[src/rtl/load_store_unit.sv]
// load_store_unit: MEM-stage byte/half/word load-store controller in front of a word-write-only DataMemory.
// Sub-word stores read-modify-write the addressed word; misaligned, reserved or out-of-range requests fault.
module load_store_unit #(
    parameter int ADDR_WIDTH = 7
) (
    input  logic                  i_clk,
    input  logic                  i_rst_n,
    input  logic                  i_req,
    input  logic                  i_req_write,
    input  logic [1:0]            i_req_size,
    input  logic                  i_req_signed,
    input  logic [31:0]           i_req_addr,
    input  logic [31:0]           i_req_wdata,
    output logic                  o_busy,
    output logic                  o_done,
    output logic                  o_fault,
    output logic [31:0]           o_rdata,
    output logic [ADDR_WIDTH-1:0] o_mem_addr,
    output logic [31:0]           o_mem_wdata,
    output logic                  o_mem_read,
    output logic                  o_mem_write,
    input  logic [31:0]           i_mem_rdata
);
    typedef enum logic [1:0] {IDLE, RD, CAP, WR} state_t;
    state_t                r_state, w_next;
    logic                  r_write, r_signed, r_done, r_fault;
    logic [1:0]            r_size;
    logic [ADDR_WIDTH+1:0] r_addr;
    logic [31:0]           r_wdata, r_rdata;
    logic                  w_accept, w_fault;
    logic [4:0]            w_shamt;
    logic [31:0]           w_lane, w_load, w_mask, w_merge;

    always_comb begin
        w_accept = i_req && (r_state == IDLE);
        w_fault  = (i_req_size == 2'b11) ||
                   (i_req_size == 2'b01 && i_req_addr[0]) ||
                   (i_req_size == 2'b10 && i_req_addr[1:0] != 2'b00) ||
                   (i_req_addr[31:ADDR_WIDTH+2] != '0);
    end

    always_comb begin
        w_next = r_state;
        case (r_state)
            IDLE:    w_next = (w_accept && !w_fault) ? ((i_req_write && i_req_size == 2'b10) ? WR : RD) : IDLE;
            RD:      w_next = CAP;
            CAP:     w_next = r_write ? WR : IDLE;
            default: w_next = IDLE;
        endcase
    end

    // Halves are always aligned, so one byte-granular shift serves both lane sizes.
    always_comb begin
        w_shamt = {r_addr[1:0], 3'b000};
        w_lane  = i_mem_rdata >> w_shamt;
        w_load  = (r_size == 2'b00) ? {{24{r_signed & w_lane[7]}}, w_lane[7:0]} :
                  (r_size == 2'b01) ? {{16{r_signed & w_lane[15]}}, w_lane[15:0]} : i_mem_rdata;
        w_mask  = ((r_size == 2'b00) ? 32'h0000_00FF : 32'h0000_FFFF) << w_shamt;
        w_merge = (i_mem_rdata & ~w_mask) | ((r_wdata << w_shamt) & w_mask);
    end

    always_ff @(posedge i_clk) begin
        if (!i_rst_n) begin
            r_state  <= IDLE;
            r_done   <= 1'b0;
            r_fault  <= 1'b0;
            r_write  <= 1'b0;
            r_signed <= 1'b0;
            r_size   <= 2'b00;
            r_addr   <= '0;
            r_wdata  <= '0;
            r_rdata  <= '0;
        end else begin
            r_state <= w_next;
            r_done  <= (w_accept && w_fault) || (r_state == CAP && !r_write) || (r_state == WR);
            r_fault <= w_accept && w_fault;
            if (w_accept) begin
                r_write  <= i_req_write;
                r_size   <= i_req_size;
                r_signed <= i_req_signed;
                r_addr   <= i_req_addr[ADDR_WIDTH+1:0];
                r_wdata  <= i_req_wdata;
            end
            if (r_state == CAP && !r_write) r_rdata <= w_load;
            if (r_state == CAP && r_write) r_wdata <= w_merge;
        end
    end

    always_comb begin
        o_busy      = (r_state != IDLE);
        o_done      = r_done;
        o_fault     = r_fault;
        o_rdata     = r_rdata;
        o_mem_addr  = r_addr[ADDR_WIDTH+1:2];
        o_mem_wdata = r_wdata;
        o_mem_read  = (r_state == RD);
        o_mem_write = (r_state == WR);
    end
endmodule
[config.mk]
export PLATFORM = asap7
export DESIGN_NAME = load_store_unit
export DESIGN_NICKNAME = d
export VERILOG_FILES = /design/src/rtl/load_store_unit.sv
export SDC_FILE = /design/constraint.sdc
export NUM_CORES = 1
export LEC_CHECK = 0
export BUFFER_PORTS_ARGS = -buffer_cell BUFx2_ASAP7_75t_R
export CORE_MARGIN = 0.75
export CORE_UTILIZATION = 52
export CORNER = TC
export CTS_CLUSTER_SIZE = 14
export DETAILED_ROUTE_END_ITERATION = 6
export HOLD_SLACK_MARGIN = 10.0
export PLACE_DENSITY = 0.87
export SYNTH_ARGS = -nofsm -noshare
export SYNTH_HDL_FRONTEND = slang
export SYNTH_SLANG_ARGS = --single-unit
[constraint.sdc]
# times in ps, capacitances in fF
create_clock -name i_clk -period 354 [get_ports i_clk]
set_input_delay 17.7 -clock i_clk [delete_from_list [all_inputs] [get_ports i_clk]]
set_output_delay 17.7 -clock i_clk [all_outputs]
set_load 0.5 [all_outputs]
After elaboration in Yosys (flattened, before gate mapping):

Index checks and enable logic that the tools add are counted.

* bits in registers: 81
* latch bits: 0
* RAM bits: 0
* memory bits (read-only): 0
* output and inout port bits: 76
* word-level logic and storage cells: 55
* memories kept: 0

* add/sub/neg operators: 0
* multipliers: 0
* div/mod/pow operators: 0
* $lt $le $gt $ge: 0
* equal/unequal tests: 7
* shifts and indexed selects: 3
* multiplexer cells: 9
* bitwise gates (word level): 6
* reductions and logical operators: 21

Operators by type and width (number)
* $mux W32: 4
* $and A32 B32 Y32: 2
* $not A32 Y32: 1
* $or A32 B32 Y32: 1
* $shl A16 B5 Y32: 1
* $shl A32 B5 Y32: 1
* $shr A32 B5 Y16: 1
* $reduce_bool A23 Y1: 1
* $mux W16: 1
* $eq A2 B2 Y1 const B: 4
* $logic_and A1 B1 Y1: 8
* $eq A2 B1 Y1 const B: 3
* $mux W2: 3
* $pmux W2 S3: 1
* $reduce_bool A2 Y1: 3
* $logic_or A1 B1 Y1: 5
* $logic_not A2 Y1: 2
* $and A1 B1 Y1: 2
* $logic_not A1 Y1: 2

Logic depth before layout (Yosys ltp):

Gate-level depths: netlist of run 1.

* word-level depth: 9
* depth in mapped cells: 8
* depth with buffers taken out: 5

Worst setup path after synthesis of run 1:

OpenSTA, ideal clock, no wires.

* path type: reg-to-reg
* from: register r_addr[0]
* to: register r_rdata[20] (netlist: o_rdata[20])
* library setup time: 17.4 ps
* data arrival time: 252.9 ps
* path slack: 83.7 ps
* cell stages (with the launch flop): 7
* path buffers: 1
* period minus slack after synthesis: 270.3 ps
* cell sequence: DFFHQNx1 INVx2 OA211x2 OR4x2 NAND3x2 BUFx6f OA21x2

* cells in the longest elaborated chain, start to end: 4
* elaborated cells on any way between the ends: 5
* classes of those cells: 1 x shift; 2 x mux; 2 x bitwise

Ends and longest elaborated chain
* start, declared: line 28 `logic [ADDR_WIDTH+1:0] r_addr;`
* start signal, assigned: line 81 `r_addr <= i_req_addr[ADDR_WIDTH+1:0];`
* $shr A32 B5 Y16 (*): line 55 `w_lane = i_mem_rdata >> w_shamt;`
* $and A1 B1 Y1: line 57 `(r_size == 2'b01) ? {{16{r_signed & w_lane[15]}}, w_lane[15:0]} : i_mem_rdata;`
* $mux W32: line 57
* $mux W32 (*): line 56 `w_load = (r_size == 2'b00) ? {{24{r_signed & w_lane[7]}}, w_lane[7:0]} :`
* end signal, assigned: line 84 `if (r_state == CAP && !r_write) r_rdata <= w_load;`
* end, declared: line 29 `logic [31:0] r_wdata, r_rdata;`

Every way passes the cells marked *; elsewhere a longest branch is shown, timed or not.
A chain may end at the register's enable or synchronous reset.

Worst setup path in the final report of run 1:

* from: register r_addr[0]
* to: register r_wdata[15] (netlist: o_mem_wdata[15])

* cells in the longest elaborated chain, start to end: 5
* elaborated cells on any way between the ends: 7
* classes of those cells: 2 x shift; 1 x mux; 4 x bitwise

Ends and longest elaborated chain
* $shl A16 B5 Y32: line 58 `w_mask = ((r_size == 2'b00) ? 32'h0000_00FF : 32'h0000_FFFF) << w_shamt;`
* $not A32 Y32: line 59 `w_merge = (i_mem_rdata & ~w_mask) | ((r_wdata << w_shamt) & w_mask);`
* $and A32 B32 Y32: line 59
* $or A32 B32 Y32 (*): line 59
* $mux W32 (*): line 85 `if (r_state == CAP && r_write) r_wdata <= w_merge;`
* end signal, assigned: line 82 `r_wdata <= i_req_wdata;`
* end signal, assigned: line 85
* end, declared: line 29

Marked as above.

==> results of run 1 <==
[per-layer routing]
layer	track usage, %	vias to the layer above
M1	-	2509
M2	28.3	3432
M3	29.8	616
M4	4.40	147
M5	4.87	0
M6	0	0
M7	0	-
[through the flow]
step / instance area [um2] / worst slack (ps) / util (%) / power [uW] / hold WS [ps]
floorplan: 69.0 / 83.7 / - / 390 / 27.4
global placement: 81.7 / 53.5 / 62.7 / 427 / 53.4
detailed placement: 81.7 / 47.6 / 62.7 / 429 / 53.7
CTS: 90.2 / 42.4 / 69.1 / 619 / 12.1
global route: 90.2 / 28.9 / 69.1 / 635 / 12.3
finish: 90.2 / 36.4 / 69.1 / 622 / 14.6
[report_power, final]
| part | switching, uW | total [uW] | internal (uW) |
|---|---|---|---|
| clock | 90.1 | 186 | 96.4 |
| combinational | 68.5 | 149 | 79.9 |
| sequential | 8.33 | 287 | 279 |
| total | 167 | 622 | 455 |
[kinds of logic after synthesis]
| kind of cell | count (synthesis) |
|---|---|
| AND/OR/NAND/NOR | 104 |
| buffers and inverters | 134 |
| AO/OA/AOI/OAI | 266 |
| flip-flops | 81 |
[sequential cells by signal, summed over array words and instances (netlist names)]
| signal | flops |
|---|---|
| r_signed | 1 |
| r_state | 2 |
| r_size | 2 |
| o_mem_wdata | 32 |
| r_addr | 9 |
| r_write | 1 |
| o_rdata | 32 |
| o_fault | 1 |
| o_done | 1 |
[cell type report]
class                   count  area, um2  share of cell area (%)
flip-flops and latches     81       23.6                    26.2
multi-input cells         370       37.8                    41.9
inverters                  84       3.70                    4.11
well taps                  84       2.45                    2.72
clock buffers              15       1.88                    2.09
repair buffers            281       20.7                    23.0
[layout by cell type (no fill, tap or decap), types with 8 or more instances in the layout]
cell,synthesis,layout
BUFx2,38,268
OA21x2,116,116
INVx1,82,82
DFFHQNx1,81,81
AO21x1,74,74
NAND2x1,34,34
OA211x2,34,34
AND2x2,20,20
AND3x1,14,14
OR2x2,13,13
BUFx3,10,12
OAI21x1,10,10
BUFx4,0,9
OR4x1,8,8
AO221x1,8,8
[worst max-delay path, delay by kind of cell (launching register included)]
kind | cells | cell delay, ps
and+or+nand+nor | 2 | 145
DFF | 1 | 85
AOI/OAI and AO/OA | 3 | 80
[final timing paths]
path	startpoint	end	slack (ps)	cells past startpoint
max reg2reg	r_addr[0]	o_mem_wdata[15]	36	5
max	r_addr[0]	o_mem_wdata[15]	36	5
min	i_mem_rdata[15]	o_rdata[15]	15	3
min reg2reg	o_mem_wdata[27]	o_mem_wdata[27]	65	2
==> flow_summary.ini, run 1 <==
[cts]
cts_tree = done
cts_max_path_buffers = 2
cts_setup_buffers = 0
ctsResizeCount = 0
cts.clk_slew.worst_paths_ps = 24
hold_buffers = 90
insertion_delay_ps = 64
cts.sinks = 81
h-tree-depth = 3
cts_root_buf = BUFx4
cts_buffers = 9

[yosys]
synthAdderAreaFrac_pct = 0
synth-simple-area-share_pct = 13.9
ys_seq_elements = 81
seq_area_frac_synth_pct = 34.2
yosysUniqueCellTypes = 29
yosysMostFrequentCell = OA21x2
synth-xor-area-share_pct = 0
yosys_most_used_dff = DFFHQNx1
synth.avg_cell_area_um2 = 0.118
synthTopCellsByCount = OA21x2 (116), INVx1 (82), DFFHQNx1 (81)
netlist_instances = 585
synth_top_area_share_pct = 34.2
synth_compound_area_share_pct = 40.8
synth_nets = 688
synth_comb_area_leader = compound AO/OA/AOI/OAI gates
mappedNetlistArea_um2 = 69.0
synth.area.top_cells = DFFHQNx1 (34%), OA21x2 (17%), AO21x1 (9.4%), OA211x2 (5.7%), INVx1 (5.2%)
yosysTopAreaCell = DFFHQNx1
yosys_warnings = 1
synth-async-reset-ratio_pct = 0

[sta]
grt_setup_unrepaired = false
fin_crit_ps = 318
hold_viol = 0
slew_violations = 0
fmax_mhz = 3150
setup_viol = 0
max_slew_margin_pct = 45.6
finalCritPeriodShare_pct = 89.7
fin_setup_tns_ps = 0
skew_ps = 3.91
tightest_slew_ps = 174

[critical_path]
worstPathArrival_ps = 378
crit_chain = AND3x1 > NOR2x1 > AO21x1 > OA21x2 > AO21x1
cpPeakStageDelay_ps = 86
critical_path_required_ps = 414
crit_top_cell = AO21x1
cp-end-kind = flip-flop
critPathMaxFanout = 18
start_kind = flip-flop
crit_type = flip-flop to flip-flop
cp_slowest_cell = AND3x1

[floorplan]
core_um2 = 130
io-pin-count = 179
fp.dieW_um = 13.0
die_area_um2 = 170
start_util_pct = 52.9
die_h_um = 13.0
fp-row-count = 42

[placement]
gp_congestion = 0.620
hpwl_um = 1420
port_buffers = 178
dpl.cell_count = 810

[drt]
drt-m2-wl_um = 616
drc = 0
routed-wl-m3_um = 962
drt-total-wl_um = 1920
drt_first_pass_iters = 4
wl_m4_um = 231
top_layer = M5
avgRoutedWirePerCell_um = 2.10
drtIter0Drc = 217
vias = 6704
final_antenna_net_count = 0
viasPerCell = 7.33

[hold_path]
hp-class = primary input to flip-flop

[global_route]
grt_pass1_vias = 6451
grt_max_degree = 35
overflow = 0
track_usage_pct = 13.9
grt_pass1_wl_um = 2960

[outcome]
run_status = completed

[power]
vdd_drop_max_uv = 2910
power_density_mw_per_mm2 = 6900
power_leakage_uw = 0.0872

[cells_and_area]
layout.nets = 930
fin_cells = 915
area_growth_pct = 30.6
drive_gt1_share_pct = 59.2
antenna_cells = 0
nFillCells = 612

[flow_run]
maxCapViolCount = 0
No activity file was read; power rests on OpenSTA's default activity.
==> run 2: changes to the inputs <==
==> constraint.sdc (replaced) <==
# times in ps, capacitances in fF
create_clock -name i_clk -period 300 [get_ports i_clk]
set_input_delay 15 -clock i_clk [delete_from_list [all_inputs] [get_ports i_clk]]
set_output_delay 15 -clock i_clk [all_outputs]
set_load 0.5 [all_outputs]
==> run 2 against run 1 <==
  * Setup slack worse by 30 ps
  * Fmax up 8.2%
  * Combinational power up 23%
  * Highest routed layer unchanged
  * First-iteration DRC count up 21%
  * Cell area up 2.2%
  * Clock-buffer cell count down 1
  * Critical path depth up 1
  * Critical endpoint is now o_rdata[19]
  * Routed wire length up 2.7%
  * Register-to-register slack worse by 30 ps
  * Sequential share of layout area down 0.55 points
  * Clock skew down 0.20 ps
  * Clock power up 12%
==> flow_summary.ini, run 2 (same netlist as run 1, synthesis figures left out) <==
[cts]
insertion_delay_ps = 65
cts.clk_slew.worst_paths_ps = 25
cts.sinks = 81
h-tree-depth = 3
cts_root_buf = BUFx4
cts_tree = done
cts_buffers = 9
cts_max_path_buffers = 2

[power]
vdd_drop_max_uv = 3030
power_uw = 729
power_density_mw_per_mm2 = 7910
power_leakage_uw = 0.0901

[floorplan]
core_um2 = 130
fp-row-count = 42
start_util_pct = 52.9
io-pin-count = 179
die_area_um2 = 170
fp.dieW_um = 13.0
die_h_um = 13.0

[global_route]
grt_pass1_wl_um = 2990
overflow = 0
track_usage_pct = 14.2
grt_max_degree = 61
grt_pass1_vias = 6519

[placement]
port_buffers = 178
post_dp_cell_area_um2 = 82.7
hpwl_um = 1440
gp_congestion = 0.637

[drt]
viasPerCell = 7.18
drtIter0Drc = 263
drt_first_pass_iters = 4
final_antenna_net_count = 0
avgRoutedWirePerCell_um = 2.10
vias = 6742
drt-total-wl_um = 1970
drc = 0

[critical_path]
critPathMaxFanout = 16
start_kind = flip-flop
worstPathArrival_ps = 347
crit_type = flip-flop to flip-flop
critical_path_required_ps = 353
cp-end-kind = flip-flop

[sta]
slew_violations = 0
finalCritPeriodShare_pct = 97.9
grt_setup_unrepaired = false
skew_ps = 3.71
max_slew_margin_pct = 60.1
hold_viol = 0
tightest_slew_ps = 128
setup_viol = 0
fin_crit_ps = 294
fmax_mhz = 3410

[cells_and_area]
nFillCells = 611
final_cell_area_um2 = 92.1
final_common_cell = BUFx2
final_core_util_pct = 70.6
final_cell_mix = BUFx2 (282), OA21x2 (116), INVx1 (82)
layout.nets = 954
drive_gt1_share_pct = 60.5
area_growth_pct = 33.5
antenna_cells = 0

[flow_run]
maxCapViolCount = 0

[outcome]
run_status = completed

[hold_path]
hp-class = primary input to flip-flop
==> run 2: cell type report <==
cell class / count / area (um2) / area share, %
clock buffers: 14 / 1.63 / 1.77
clock inverters: 1 / 0.0729 / 0.0791
inverters: 84 / 3.70 / 4.02
multi-input cells: 370 / 37.8 / 41.0
flip-flops and latches: 81 / 23.6 / 25.6
well taps: 84 / 2.45 / 2.66
repair buffers: 305 / 22.9 / 24.8
==> run 2: worst paths after layout <==
check             startpoint               to  slack [ps]  cells after the start
max                r_addr[1]      o_rdata[19]           6                      6
min           i_req_addr[12]       r_state[0]          12                      5
max reg2reg        r_addr[1]      o_rdata[19]           6                      6
min reg2reg  o_mem_wdata[31]  o_mem_wdata[31]          65                      2
==> run 2: repair_timing <==
action,in CTS,in global routing
setup endpoints to repair,8,22
cloned,0,0
gates resized for setup,1,0
setup buffers,0,2
hold buffers,99,4
pin swaps,0,1
endpoints found under the hold margin,71,4
==> run 2: critical path, stage by stage, from the launching register on <==
cell and delay, ps:
DFFHQNx2 73, BUFx3 26, NAND2x2 9, OA211x2 39, OR4x2 54, NAND3x2 43, OA21x2 35
==> run 2: per-stage QoR <==
| stage | setup TNS [ps] | hold WS, ps | std cells | setup slack (ps) |
|---|---|---|---|---|
| 6_report | 0 | 11.9 | 939 | 6.41 |
| 5_1_grt | 0 | 9.53 | 939 | 0.908 |
| 4_1_cts | 0 | 10.1 | 933 | 7.43 |
| 3_5_place_dp | -0.501 | 48.8 | 819 | -0.501 |
| 3_3_place_gp | 0 | 47.7 | 819 | 7.57 |
| 2_1_floorplan | 0 | 24.7 | 585 | 29.7 |
==> run 2: power breakdown <==
part           total [uW]  internal, uW  switching [uW]
Sequential            339           329            9.28
Clock                 208          98.5             109
Combinational         183          99.3            83.3
==> run 2: per-layer routing <==
layer | vias to the layer above | routed length, um | track usage, % | part of all wire, %
M1 | 2557 | - | - | -
M2 | 3430 | 622 | 28.8 | 32
M3 | 608 | 992 | 30.2 | 50
M4 | 147 | 237 | 3.73 | 12
M5 | 0 | 121 | 6.16 | 6.1
M6 | 0 | 0 | 0 | 0
M7 | - | 0 | 0 | 0
==> run 3: changes to the inputs <==
--- a/config.mk
+++ b/config.mk
@@ -6,13 +6,15 @@
 export NUM_CORES = 1
 export LEC_CHECK = 0
 export BUFFER_PORTS_ARGS = -buffer_cell BUFx2_ASAP7_75t_R
+export CELL_PAD_IN_SITES_DETAIL_PLACEMENT = 2
+export CELL_PAD_IN_SITES_GLOBAL_PLACEMENT = 2
 export CORE_MARGIN = 0.75
-export CORE_UTILIZATION = 52
+export CORE_UTILIZATION = 31
 export CORNER = TC
 export CTS_CLUSTER_SIZE = 14
 export DETAILED_ROUTE_END_ITERATION = 6
 export HOLD_SLACK_MARGIN = 10.0
-export PLACE_DENSITY = 0.87
+export PLACE_DENSITY = 0.86
 export SYNTH_ARGS = -nofsm -noshare
 export SYNTH_HDL_FRONTEND = slang
 export SYNTH_SLANG_ARGS = --single-unit
==> run 3 against run 2 <==
  * Non-clock buffer count decreased by 2
  * Worst hold slack improved by 1.9 ps
  * Routed wire length increased by 24%
  * Sequential power about the same
  * Clock-buffer cell count decreased by 2
  * First-iteration DRC count decreased by 43%
  * Largest cell class unchanged
  * Largest power group unchanged
  * Final cell count increased by 2.4%
  * Highest routed layer unchanged
  * Global-route usage decreased by 3.2 points
==> flow_summary.ini, run 3 (same netlist as run 1, synthesis figures left out) <==
[sta]
finalCritPeriodShare_pct = 96.9
hold_viol = 0
skew_ps = 4.87
tightest_slew_ps = 119
fin_setup_tns_ps = 0
setup_viol = 0
fmax_mhz = 3440
hold_slack_ps = 13.8
max_slew_margin_pct = 62.9
fin_crit_ps = 291
slew_violations = 0

[floorplan]
core_um2 = 221
die_h_um = 16.4
io-pin-count = 179
start_util_pct = 31.2
die_area_um2 = 270
fp-row-count = 55
fp.dieW_um = 16.4

[hold_path]
hp-class = primary input to flip-flop
worstHoldStart = i_req_addr[1]
hold_depth = 4

[placement]
hpwl_um = 1810
port_buffers = 178
post_dp_cell_area_um2 = 83.4
gp_congestion = 0.590

[cells_and_area]
area_growth_pct = 34.3
final_core_util_pct = 41.9
nFillCells = 1490
antenna_cells = 0
regArea_um2 = 23.6
drive_gt1_share_pct = 60.6
multi_input_area_um2 = 37.9
final_cell_mix = BUFx2 (281), OA21x2 (116), INVx1 (82)
layout.nets = 952
final_common_cell = BUFx2
final_cell_area_um2 = 92.7

[critical_path]
start_kind = flip-flop
startpoint = r_addr[0]
r2r_start = r_addr[0]
cp-end-kind = flip-flop
rr_worst_depth = 7
crit_type = flip-flop to flip-flop
critical_path_required_ps = 360
worstPathArrival_ps = 351
critPathMaxFanout = 29

[power]
p_int_uw = 511
p_seq_share_pct = 47.1
clkPwrFrac_pct = 26.9
vdd_drop_max_uv = 1900
power_leakage_uw = 0.0898
power_uw = 717
power_density_mw_per_mm2 = 7740
swShare_pct = 28.7
power_frac_comb_pct = 25.9
power.switching_uw = 206

[drt]
viasPerCell = 6.92
avgRoutedWirePerCell_um = 2.53
final_antenna_net_count = 0
drt-total-wl_um = 2440
vias = 6654
drt_first_pass_iters = 3
drtIter0Drc = 149
drc = 0

[global_route]
grt_pass1_wl_um = 3630
track_usage_pct = 10.9
overflow = 0
grt_pass1_vias = 6700
grt_max_degree = 50

[cts]
cts_buffers = 9
h-tree-depth = 3
cts.clk_slew.worst_paths_ps = 26
cts_tree = done
insertion_delay_ps = 66
cts.sinks = 81
cts_max_path_buffers = 2
cts_root_buf = BUFx4

[flow_run]
maxCapViolCount = 0

[outcome]
run_status = completed
run 3: cell types whose count changed in the layout (fill, tap and decap cells not counted):
cell and delta:
BUFx6f -1, INVx3 +1, BUFx3 -3, BUFx4f +1
NOR2x1 -2, BUFx2 -1, NOR2x2 +2
run 3: worst max-delay path, stage by stage (launching register included):
cell and delay [ps]:
DFFHQNx1 71, BUFx10 41, AND3x1 30, BUFx3 37, NOR2x2 28, AO21x1 28, OA21x2 23, AO21x1 22
run 3: layout make-up:
cell class	count	area share, %
multi-input cells	370	40.9
well taps	110	3.46
inverters	84	3.99
clock buffers	12	1.46
clock inverters	2	0.157
flip-flops and latches	81	25.5
repair buffers	303	24.6
run 3: path summary, 6_finish.rpt:
kind | endpoint | slack [ps]
max | o_mem_wdata[31] | 9
min reg2reg | o_mem_wdata[28] | 65
min | r_addr[1] | 14
max reg2reg | o_mem_wdata[31] | 9
run 3: metal layers:
layer	vias up	share of wire, %	global-route usage, %	wire [um]
M5	0	4.5	3.66	110
M7	-	0	0	0
M1	2552	-	-	-
M6	0	0	0	0
M3	426	49	22.8	1190
M4	102	8.7	3.85	212
M2	3574	38	22.9	926
run 3: power by group through the flow:
stage	sequential, uW	clock [uW]	combinational [uW]
global route	339	205	194
floorplan	349	0	112
detailed placement	351	0	162
global placement	351	0	159
CTS	338	194	181
finish	338	193	186
run 3: repair_timing:
action / 4_1_cts / 5_1_grt
hold endpoints to repair: 69 / 9
resized for setup: 0 / 5
setup buffers: 0 / 1
endpoints found under the setup margin: 0 / 41
hold buffers: 94 / 9
run 3: metrics by stage:
stage | setup slack [ps] | std cells
final | 9.34 | 962
after global routing | -3.39 | 962
after CTS | 1.03 | 952
after detailed placement | 5.14 | 844
after global placement | 11.1 | 844
after floorplan | 29.7 | 585
